**config.mk**
```make
export PLATFORM = asap7
export DESIGN_NAME = pc_sequencer
export DESIGN_NICKNAME = d
export VERILOG_FILES = /design/src/rtl/pc_sequencer.sv
export SDC_FILE = /design/constraint.sdc
export NUM_CORES = 1
export LEC_CHECK = 0
export ABC_AREA = 0
export BUFFER_PORTS_ARGS = -buffer_cell BUFx2_ASAP7_75t_R
export CAP_MARGIN = 25
export CORE_ASPECT_RATIO = 1.75
export CORE_UTILIZATION = 55
export CORNER = BC
export DETAILED_ROUTE_END_ITERATION = 8
export PLACE_DENSITY = 0.87
export SLEW_MARGIN = 10
export SYNTH_ARGS = -nofsm -noshare
export SYNTH_HDL_FRONTEND = slang
export SYNTH_SLANG_ARGS = --single-unit
```
**constraint.sdc**
```tcl
# times in ps, capacitances in fF
create_clock -name clk -period 320 [get_ports clk]
set_clock_uncertainty 20 [all_clocks]
set_input_delay 48 -clock clk [delete_from_list [all_inputs] [get_ports clk]]
set_output_delay 48 -clock clk [all_outputs]
set_load 5 [all_outputs]
```
**src/rtl/pc_sequencer.sv**
```systemverilog
// Fetch PC sequencer: increment / redirect / exception / eret, with stall and a one-entry pending redirect.
// Latency: every accepted source updates pc on the next clock; stall freezes pc and buffers a redirect.
// Optional macro PC_SEQ_ALIGN_CHECK_EN traps misaligned redirect/eret targets instead of masking them.
module pc_sequencer #(
    parameter int unsigned WIDTH      = 32,
    parameter logic [31:0] RESET_ADDR = 32'h0000_3000,
    parameter logic [31:0] EXC_ADDR   = 32'h0000_4180,
    parameter int unsigned INC        = 4
) (
    input  logic             clk,
    input  logic             reset,
    input  logic             stall,
    input  logic             br_valid,
    input  logic [WIDTH-1:0] br_target,
    input  logic             exc_req,
    input  logic [WIDTH-1:0] exc_pc,
    input  logic             eret_req,
    output logic [WIDTH-1:0] pc,
    output logic [WIDTH-1:0] pc_inc,
    output logic [WIDTH-1:0] epc,
    output logic             pend,
    output logic             align_err
);

    localparam int unsigned      ALIGN_BITS = (INC > 1) ? $clog2(INC) : 0;
    localparam logic [WIDTH-1:0] LOW_MASK   = WIDTH'((64'd1 << ALIGN_BITS) - 64'd1);
    localparam logic [WIDTH-1:0] RST_PC     = WIDTH'(RESET_ADDR);
    localparam logic [WIDTH-1:0] EXC_PC     = WIDTH'(EXC_ADDR);
    localparam logic [WIDTH-1:0] STEP       = WIDTH'(INC);

    typedef enum logic {
        RUN  = 1'b0,
        HOLD = 1'b1
    } state_t;

    state_t           state, state_n;
    logic [WIDTH-1:0] pc_n;
    logic [WIDTH-1:0] epc_r, epc_n;
    logic [WIDTH-1:0] tgt_r, tgt_n;
    logic             aerr_n;
    logic             load;
    logic [WIDTH-1:0] load_tgt;

    // pc is kept as an offset from RESET_ADDR in a 2-state register: a bit
    // variable starts at 0, so pc reads RESET_ADDR from time 0 in simulation.
    bit   [WIDTH-1:0] pc_x;

    assign pc     = pc_x ^ RST_PC;
    assign pc_inc = pc + STEP;
    assign epc    = epc_r;
    assign pend   = (state == HOLD);

    always_comb begin
        pc_n     = pc;
        epc_n    = epc_r;
        tgt_n    = tgt_r;
        state_n  = state;
        aerr_n   = 1'b0;
        load     = 1'b0;
        load_tgt = '0;

        if (exc_req) begin
            pc_n    = EXC_PC;
            epc_n   = exc_pc & ~LOW_MASK;
            tgt_n   = '0;
            state_n = RUN;
        end else if (eret_req) begin
            load     = 1'b1;
            load_tgt = epc_r;
            tgt_n    = '0;
            state_n  = RUN;
        end else if (br_valid) begin
            if (stall) begin
                tgt_n   = br_target;
                state_n = HOLD;
            end else begin
                load     = 1'b1;
                load_tgt = br_target;
                tgt_n    = '0;
                state_n  = RUN;
            end
        end else if (!stall) begin
            if (state == HOLD) begin
                load     = 1'b1;
                load_tgt = tgt_r;
                tgt_n    = '0;
                state_n  = RUN;
            end else begin
                pc_n = pc + STEP;
            end
        end

        if (load) begin
`ifdef PC_SEQ_ALIGN_CHECK_EN
            if ((load_tgt & LOW_MASK) != '0) begin
                pc_n   = EXC_PC;
                epc_n  = load_tgt;
                aerr_n = 1'b1;
            end else begin
                pc_n = load_tgt;
            end
`else
            pc_n = load_tgt & ~LOW_MASK;
`endif
        end
    end

    always_ff @(posedge clk) begin
        if (reset) begin
            pc_x  <= '0;
            epc_r <= '0;
            tgt_r <= '0;
            state <= RUN;
        end else begin
            pc_x  <= pc_n ^ RST_PC;
            epc_r <= epc_n;
            tgt_r <= tgt_n;
            state <= state_n;
        end
    end

`ifdef PC_SEQ_ALIGN_CHECK_EN
    logic aerr_r;

    always_ff @(posedge clk) begin
        if (reset) begin
            aerr_r <= 1'b0;
        end else begin
            aerr_r <= aerr_n;
        end
    end

    assign align_err = aerr_r;
`else
    logic unused_aerr;

    assign unused_aerr = aerr_n;
    assign align_err   = 1'b0;
`endif

endmodule

```
**asap7_excerpts/config.mk**
```make
# Some lines of asap7/config.mk
# A value set with ?= is a default, which the design's own settings replace.
export DONT_USE_CELLS          = *x1p*_ASAP7* *xp*_ASAP7*
export DONT_USE_CELLS          += SDF* ICG*
export IO_PLACER_H             ?= M4
export IO_PLACER_V             ?= M5
export PLACE_DENSITY ?= 0.60
export MIN_ROUTING_LAYER       ?= M2
export MIN_CLK_ROUTING_LAYER   ?= M4
export MAX_ROUTING_LAYER       ?= M7
```
**asap7_excerpts/tech.lef**
```lef
# Some lines of asap7/lef/asap7_tech_1x_201209.lef
LAYER M2
  TYPE ROUTING ;
  DIRECTION HORIZONTAL ;
  WIDTH 0.018 ;
  PITCH 0.045 0.036 ;
END M2
LAYER M3
  TYPE ROUTING ;
  DIRECTION VERTICAL ;
  PITCH 0.036 ;
  WIDTH 0.018 ;
END M3
LAYER M4
  TYPE ROUTING ;
  DIRECTION HORIZONTAL ;
  PITCH 0.048 ;
  WIDTH 0.024 ;
END M4
LAYER M5
  TYPE ROUTING ;
  DIRECTION VERTICAL ;
  PITCH 0.048 ;
  WIDTH 0.024 ;
END M5
LAYER M6
  TYPE ROUTING ;
  DIRECTION HORIZONTAL ;
  PITCH 0.064 ;
  WIDTH 0.032 ;
END M6
LAYER M7
  TYPE ROUTING ;
  DIRECTION VERTICAL ;
  PITCH 0.064 ;
  WIDTH 0.032 ;
  TYPE ROUTING ;
  DIRECTION VERTICAL ;
END M7
# Some lines of asap7/lef/asap7sc7p5t_28_R_1x_220121a.lef
SITE asap7sc7p5t
  CLASS CORE ;
  SIZE 0.054 BY 0.270 ;
END asap7sc7p5t
```
**asap7_excerpts/setRC.tcl**
```tcl
# Some lines of asap7/setRC.tcl
# kohm/um and fF/um, for estimates until the routed wires are extracted.
set_layer_rc -layer M2 -resistance 4.62311E-02 -capacitance 1.84542E-01
set_layer_rc -layer M3 -resistance 3.63251E-02 -capacitance 1.53955E-01
set_layer_rc -layer M4 -resistance 2.03083E-02 -capacitance 1.89434E-01
set_layer_rc -layer M5 -resistance 1.93005E-02 -capacitance 1.71593E-01
set_layer_rc -layer M6 -resistance 1.18619E-02 -capacitance 1.76146E-01
set_layer_rc -layer M7 -resistance 1.25311E-02 -capacitance 1.47030E-01
set_wire_rc -signal -resistance 3.23151E-02 -capacitance 1.73323E-01
set_wire_rc -clock -resistance 5.13971E-02 -capacitance 1.44549E-01
```
**asap7_excerpts/cells.lib**
```liberty
/* An excerpt, not the whole library; the values are those that the flow read. Cells: for some kinds
   of gate, the type with the most instances after synthesis. Some cells of the worst setup path
   after synthesis are included. Some of that path's arcs have their delay table, with only the
   index points near the path's slews and loads. Units and nominal conditions, the same in each
   file, are given once. Everything else is left out. */
/* asap7/lib/NLDM/asap7sc7p5t_INVBUF_RVT_FF_nldm_220122.lib.gz */
library (asap7sc7p5t_INVBUF_RVT_FF_nldm_211120) {
  delay_model : table_lookup;
  capacitive_load_unit (1,ff);
  leakage_power_unit : "1pW";
  time_unit : "1ps";
  voltage_unit : "1V";
  input_threshold_pct_fall : 50;
  input_threshold_pct_rise : 50;
  nom_temperature : 0;
  nom_voltage : 0.77;
  output_threshold_pct_fall : 50;
  output_threshold_pct_rise : 50;
  slew_lower_threshold_pct_fall : 10;
  slew_lower_threshold_pct_rise : 10;
  slew_upper_threshold_pct_fall : 90;
  slew_upper_threshold_pct_rise : 90;
  operating_conditions (PVT_0P77V_0C) {
    process : 1;
    temperature : 0;
    voltage : 0.77;
  }
  lu_table_template (delay_template_7x7_x1) {
    variable_1 : input_net_transition;
    variable_2 : total_output_net_capacitance;
  }
  cell (BUFx2_ASAP7_75t_R) {
    area : 0.0729;
    leakage_power () {
      value : 86.9786;
    }
    pin (Y) {
      direction : output;
      function : "A";
    }
    pin (A) {
      direction : input;
      capacitance : 0.577042;
    }
  }
  cell (BUFx6f_ASAP7_75t_R) {
    area : 0.1458;
    pin (Y) {
      direction : output;
      function : "A";
      timing () {
        related_pin : "A";
        timing_sense : positive_unate;
        timing_type : combinational;
        cell_fall (delay_template_7x7_x1) {
          index_1 ("10, 20, 40, 80");
          index_2 ("2.88, 5.76, 11.52, 23.04");
          values ( \
            "13.3651, 14.9841, 17.745, 22.5971", \
            "16.4406, 18.0847, 20.795, 25.6444", \
            "20.8547, 22.59, 25.426, 30.38", \
            "27.0463, 28.9333, 31.9833, 37.1106" \
          );
        }
      }
    }
    pin (A) {
      direction : input;
      capacitance : 1.33316;
    }
  }
  cell (INVx1_ASAP7_75t_R) {
    area : 0.04374;
    leakage_power () {
      value : 32.6162;
    }
    pin (Y) {
      direction : output;
      function : "!A";
    }
    pin (A) {
      direction : input;
      capacitance : 0.683716;
    }
  }
}
/* asap7/lib/NLDM/asap7sc7p5t_SIMPLE_RVT_FF_nldm_211120.lib.gz */
library (asap7sc7p5t_SIMPLE_RVT_FF_nldm_250407) {
  lu_table_template (delay_template_7x7) {
    variable_1 : input_net_transition;
    variable_2 : total_output_net_capacitance;
  }
  cell (AND2x2_ASAP7_75t_R) {
    area : 0.08748;
    pin (Y) {
      direction : output;
      function : "(A * B)";
      timing () {
        related_pin : "B";
        timing_sense : positive_unate;
        timing_type : combinational;
        cell_fall (delay_template_7x7) {
          index_1 ("5, 10, 20");
          index_2 ("2.88, 5.76");
          values ( \
            "16.1726, 19.993", \
            "17.8149, 21.6388", \
            "20.9977, 24.8384" \
          );
        }
      }
    }
    pin (A) {
      direction : input;
      capacitance : 0.565527;
    }
    pin (B) {
      direction : input;
      capacitance : 0.577011;
    }
  }
  cell (OR3x1_ASAP7_75t_R) {
    area : 0.08748;
    pin (Y) {
      direction : output;
      function : "(A) + (B) + (C)";
      timing () {
        related_pin : "C";
        timing_sense : positive_unate;
        timing_type : combinational;
        cell_fall (delay_template_7x7) {
          index_1 ("20, 40, 80");
          index_2 ("0.72, 1.44");
          values ( \
            "22.3352, 24.8895", \
            "24.8863, 27.5249", \
            "28.8688, 31.6153" \
          );
        }
      }
    }
    pin (A) {
      direction : input;
      capacitance : 0.653695;
    }
    pin (B) {
      direction : input;
      capacitance : 0.613187;
    }
    pin (C) {
      direction : input;
      capacitance : 0.646268;
    }
  }
  cell (OR4x1_ASAP7_75t_R) {
    area : 0.10206;
    pin (Y) {
      direction : output;
      function : "(A) + (B) + (C) + (D)";
      timing () {
        related_pin : "A";
        timing_sense : positive_unate;
        timing_type : combinational;
        cell_fall (delay_template_7x7) {
          index_1 ("5, 10");
          index_2 ("2.88, 5.76");
          values ( \
            "29.284, 37.2037", \
            "30.3266, 38.2458" \
          );
        }
      }
    }
    pin (A) {
      direction : input;
      capacitance : 0.65693;
    }
    pin (B) {
      direction : input;
      capacitance : 0.613645;
    }
    pin (C) {
      direction : input;
      capacitance : 0.612334;
    }
    pin (D) {
      direction : input;
      capacitance : 0.630443;
    }
  }
  cell (OR5x2_ASAP7_75t_R) {
    area : 0.13122;
    pin (Y) {
      direction : output;
      function : "(A) + (B) + (C) + (D) + (E)";
      timing () {
        related_pin : "C";
        timing_sense : positive_unate;
        timing_type : combinational;
        cell_fall (delay_template_7x7) {
          index_1 ("5, 10");
          index_2 ("2.88, 5.76");
          values ( \
            "40.5522, 46.278", \
            "41.5247, 47.2484" \
          );
        }
      }
    }
    pin (A) {
      direction : input;
      capacitance : 0.567263;
    }
    pin (B) {
      direction : input;
      capacitance : 0.522543;
    }
    pin (C) {
      direction : input;
      capacitance : 0.520554;
    }
    pin (D) {
      direction : input;
      capacitance : 0.52043;
    }
    pin (E) {
      direction : input;
      capacitance : 0.562403;
    }
  }
}
/* asap7/lib/NLDM/asap7sc7p5t_SEQ_RVT_FF_nldm_220123.lib */
library (asap7sc7p5t_SEQ_RVT_FF_nldm_220123) {
  lu_table_template (delay_template_7x7) {
    variable_1 : input_net_transition;
    variable_2 : total_output_net_capacitance;
  }
  cell (DFFHQNx1_ASAP7_75t_R) {
    area : 0.2916;
    leakage_power () {
      value : 150.698;
    }
    pin (QN) {
      direction : output;
      function : "IQN";
      timing () {
        related_pin : "CLK";
        timing_sense : non_unate;
        timing_type : rising_edge;
        cell_fall (delay_template_7x7) {
          index_1 ("5, 10, 20");
          index_2 ("5.76, 11.52");
          values ( \
            "50.4255, 65.2031", \
            "51.954, 66.7169", \
            "54.6668, 69.46" \
          );
        }
      }
    }
    pin (CLK) {
      direction : input;
      capacitance : 0.52201;
    }
    pin (D) {
      direction : input;
      capacitance : 0.62135;
    }
    ff (IQN,IQNN) {
      clocked_on : "CLK";
      next_state : "!D";
    }
  }
}
```
* Use of the excerpt's cells after synthesis
Cells by type:
- INVx1 | count 105, area 4.593 um^2
- DFFHQNx1 | count 91, area 26.536 um^2
- BUFx2 | count 84, area 6.124 um^2
- AND2x2 | count 51, area 4.461 um^2
- OR3x1 | count 36, area 3.149 um^2
- OR4x1 | count 19, area 1.939 um^2
- BUFx6f | count 2, area 0.292 um^2
- OR5x2 | count 1, area 0.131 um^2
- types not in the excerpt (30) | count 318, area 35.983 um^2
- total | count 707, area 83.208 um^2

* Worst setup path after synthesis, arc by arc
OpenSTA, ideal clock, no wires.
Launch: path kind reg2out, clock arrival at the launching flip-flop 0.0 ps
Arc by arc:
- DFFHQNx1 | arc CLK->QN, edges rise->fall, slew at the input 0.0 ps, fanout 2, output load 6.33 fF, arc delay 50.4 ps, output arrival 50.4 ps
- BUFx6f | arc A->Y, edges fall->fall, slew at the input 40.8 ps, fanout 6, output load 5.41 fF, arc delay 22.5 ps, output arrival 72.9 ps
- OR4x1 | arc A->Y, edges fall->fall, slew at the input 9.3 ps, fanout 4, output load 3.13 fF, arc delay 30.9 ps, output arrival 103.7 ps
- BUFx6f | arc A->Y, edges fall->fall, slew at the input 22.2 ps, fanout 10, output load 7.16 fF, arc delay 19.2 ps, output arrival 123.0 ps
- OR5x2 | arc C->Y, edges fall->fall, slew at the input 9.9 ps, fanout 5, output load 5.15 fF, arc delay 46.0 ps, output arrival 169.0 ps
- OR3x1 | arc C->Y, edges fall->fall, slew at the input 24.1 ps, fanout 2, output load 1.18 fF, arc delay 24.5 ps, output arrival 193.5 ps
- AND2x2 | arc B->Y, edges fall->fall, slew at the input 11.3 ps, fanout 1, output load 5.00 fF, arc delay 21.1 ps, output arrival 214.5 ps
End of the path: arrival 214.5 ps, required time 252.0 ps, path slack 37.5 ps

==> impl_results.md <==
* Worst Setup Path Type: flip-flop to output pin
* Status: finished clean
* Crit path launch type: flip-flop
* Share of cells above drive strength 1 at 0.466
* Post-Synthesis Cell Area at 83.2 µm²
* Required @ worst endpoint at 252 ps
* Simple-gate share of the synthesized area at 0.250
* Peak supply drop at 0.00460 V
* Unrepaired setup endpoints after global routing: yes
* H-tree Lvls at 3
* XOR/XNOR share of the synthesized area at 0.0368
* Starting density of the core at 0.566
* Fill cells at 746
* Worst path slowest cell: DFFHQNx1
* Non-filler cells in the finished layout at 974
* CTS tree: done
* Via count at 7243
* CP max FO at 5
* Number of synthesized register bits at 91
* Utilization after layout at 0.671
* Synthesized area per cell at 0.118 µm²
* Cell variety after synth at 38
* WL final at 2210 µm
* CP dominant cell by count: OR4x1
* Crit path capture type: output pin
* Residual DRC at 0
* Pwr Total at 0.991 mW
* Vias in the first global route at 6693
* Internal Power at 0.683 mW
* Worst path max stage delay at 48 ps
* Post-synthesis adder-cell area fraction at 0
* Cell area power density at 10000 nW/µm²
* Asr flop ratio synth at 0
* Post-Synthesis Cells at 707
* Switching share of power at 0.310
* Clock sink total at 91
* Switch Pwr at 0.307 mW
* Register area share after synthesis at 0.319
* ANT nets after route at 0
* Die extent in y at 18.3 µm
* Core area at 147 µm²
* Final #Nets at 922
* Initial drt markers at 310
* Total CTS buffers at 9
* Main combinational cell family by area after synthesis: compound AO/OA/AOI/OAI gates
* Leak at 61.0 nW
* Clock period minus final worst setup slack at 318 ps
* Crit path DAT at 250 ps
* Dpl hpwl at 1690 µm
* Grt ovf at 0
* Max-Cap Viols at 0
* Vias/cell at 7.44
* Final setup vio count at 0
* Die area at 206 µm²
* YS warnings at 1
* FP Rows at 59
* DP Cell Count at 914
* Final hold viol count at 0
* ANT cells at 0
* Worst path bufs/invs at 1
* Register area at 26.6 µm²
* Max_slew headroom at 0.652
* Fmax at 3150 MHz
* Port-buffer cells at 156
* Clk Latency, worst-skew pair at 50 ps
* Crit-path leading delay family: simple AND/OR/NAND/NOR gates
* Area grow syn2layout at 18.6%
* Worst Tran Pin Value at 111 ps
* Final Cycle Share at 0.993
* Clock network power share at 0.283
* DRT Pass-1 Iters at 4
* DR WL/cell at 2.27 µm
* CTS max path bufs at 2
* Routability cong. at 0.593
* Root Buffer Master: BUFx4
* Worst Hold Class: input port to flip-flop
* Reg power frac at 0.468
* Die X at 11.3 µm
* Main synth FF type: DFFHQNx1
* Gate power share at 0.250
* Largest net degree at the start of global routing at 86
* Multi-input gate area at 45.5 µm²
* First-pass GRT wire length at 3340 µm
* GRT Total Usage at 0.128
* I/O pin total at 168
* Worst path cell trace: OR4x1 -> OR4x1 -> OR5x1 -> XNOR2x2 -> BUFx6f
* Final Max Tran Viols at 0
* CTS clk-pin slew, worst paths at 21 ps
* Compound-Gate Fraction of Synth Area at 0.259
metrics by stage:
step | worst slack, ps | hold slack, ps | setup TNS [ps] | instance area (µm²)
final | 2.18 | 3.47 | 0 | 98.6
after global routing | -1.32 | 2.94 | -1.44 | 98.6
after CTS | -1.92 | 1.86 | -1.92 | 98.2
after detailed placement | 32.4 | 26.3 | 0 | 93.1
after global placement | 34.0 | 24.9 | 0 | 93.1
after floorplan | 37.5 | 22.2 | 0 | 83.5
metal layers:
layer	track usage	vias to the layer above	wire, µm
M5	0.0673	2	172
M1	-	2719	-
M4	0.0337	160	260
M2	0.235	3723	592
M3	0.282	639	1180
M6	0	0	0
M7	0	-	0
logic make-up after synthesis:
group,after synthesis
AND/OR/NAND/NOR,220
other,1
XOR/XNOR,19
buffers and inverters,193
AO/OA/AOI/OAI,183
flip-flops,91
repair_timing:
item / in CTS / in global routing
setup endpoints to repair: 15 / 8
endpoints found under the hold margin: 30 / 0
pin swaps: 8 / 6
hold buffers: 30 / 0
setup buffers: 10 / 5
resized for setup: 7 / 1
sequential cells by signal, indices dropped and copies added (netlist names):
| name | cells |
|---|---|
| tgt_r | 30 |
| epc | 30 |
| pend | 1 |
| pc_x | 30 |
cell usage after synthesis, drive strengths merged, types with 2 or more instances:
library cell / count / area [µm²]
OR4: 20 / 2.06
AOI211: 3 / 0.525
NOR3: 11 / 1.76
BUF: 88 / 6.59
OA21: 29 / 2.96
AO22: 2 / 0.262
AND3: 7 / 0.612
DFFHQN: 91 / 26.5
NOR2: 14 / 1.22
OAI22: 2 / 0.292
XNOR2: 18 / 2.90
AO21: 28 / 2.45
OAI21: 6 / 0.700
OR5: 12 / 1.41
OR3: 36 / 3.15
AND2: 51 / 4.46
AO222: 2 / 0.350
AO32: 49 / 5.72
NAND2: 45 / 3.94
AO221: 7 / 1.02
OR2: 18 / 1.57
INV: 105 / 4.59
AOI221: 5 / 1.02
AOI21: 6 / 0.700
OA31: 3 / 0.656
AND4: 4 / 0.408
OA211: 38 / 4.43
AND5: 2 / 0.233
worst register-to-register path, stage by stage, from the launching register on:
cell      delay (ps)
DFFHQNx1          81
INVx1             46
OR4x1             45
OR4x1             32
NOR2x1             8
OR3x1             12
placed cells by master, fill, tap and decap left out, types with 3 or more instances in the layout:
cell type  count
OR3x1         36
AOI221x1       5
BUFx6f         4
AND2x2        51
XNOR2x2       17
NAND2x1       45
AND3x1         7
AOI21x1        6
AOI211x1       3
OAI21x1        6
OA211x2       38
INVx1        104
NOR2x1        14
OR5x1         10
AO32x1        49
BUFx4          9
DFFHQNx1      89
TIELOx1        7
OR2x2         18
OA31x2         3
AO21x1        28
AO221x1        7
NOR3x1        11
BUFx2        184
AND4x1         4
BUFx3         28
OA21x2        29
OR4x1         18
layout make-up:
class / count / area share
clock buffer: 13 / 0.0164
sequential: 91 / 0.269
multi-input combinational: 422 / 0.461
clock inverter: 2 / 0.00192
timing repair buffer: 216 / 0.167
tie: 7 / 0.00310
inverter: 105 / 0.0467
tap: 118 / 0.0349
final timing paths:
path                            slack [ps]          to  depth (start not counted)     start
worst max-delay path                     2  pc_inc[27]                          5   pc_x[6]
worst min-delay path                     3    pc_x[21]                          2     reset
worst max register to register          68    pc_x[26]                          5      pend
worst min register to register          27    pc_x[23]                          1  pc_x[23]
power by group through the flow:
stage,Clock [mW],Sequential (mW),Combinational [mW]
floorplan,0,0.479,0.181
finish,0.280,0.463,0.248
detailed placement,0,0.480,0.233
global route,0.289,0.464,0.255
global placement,0,0.479,0.230
CTS,0.279,0.463,0.243
No activity file was read; power rests on OpenSTA's default activity.
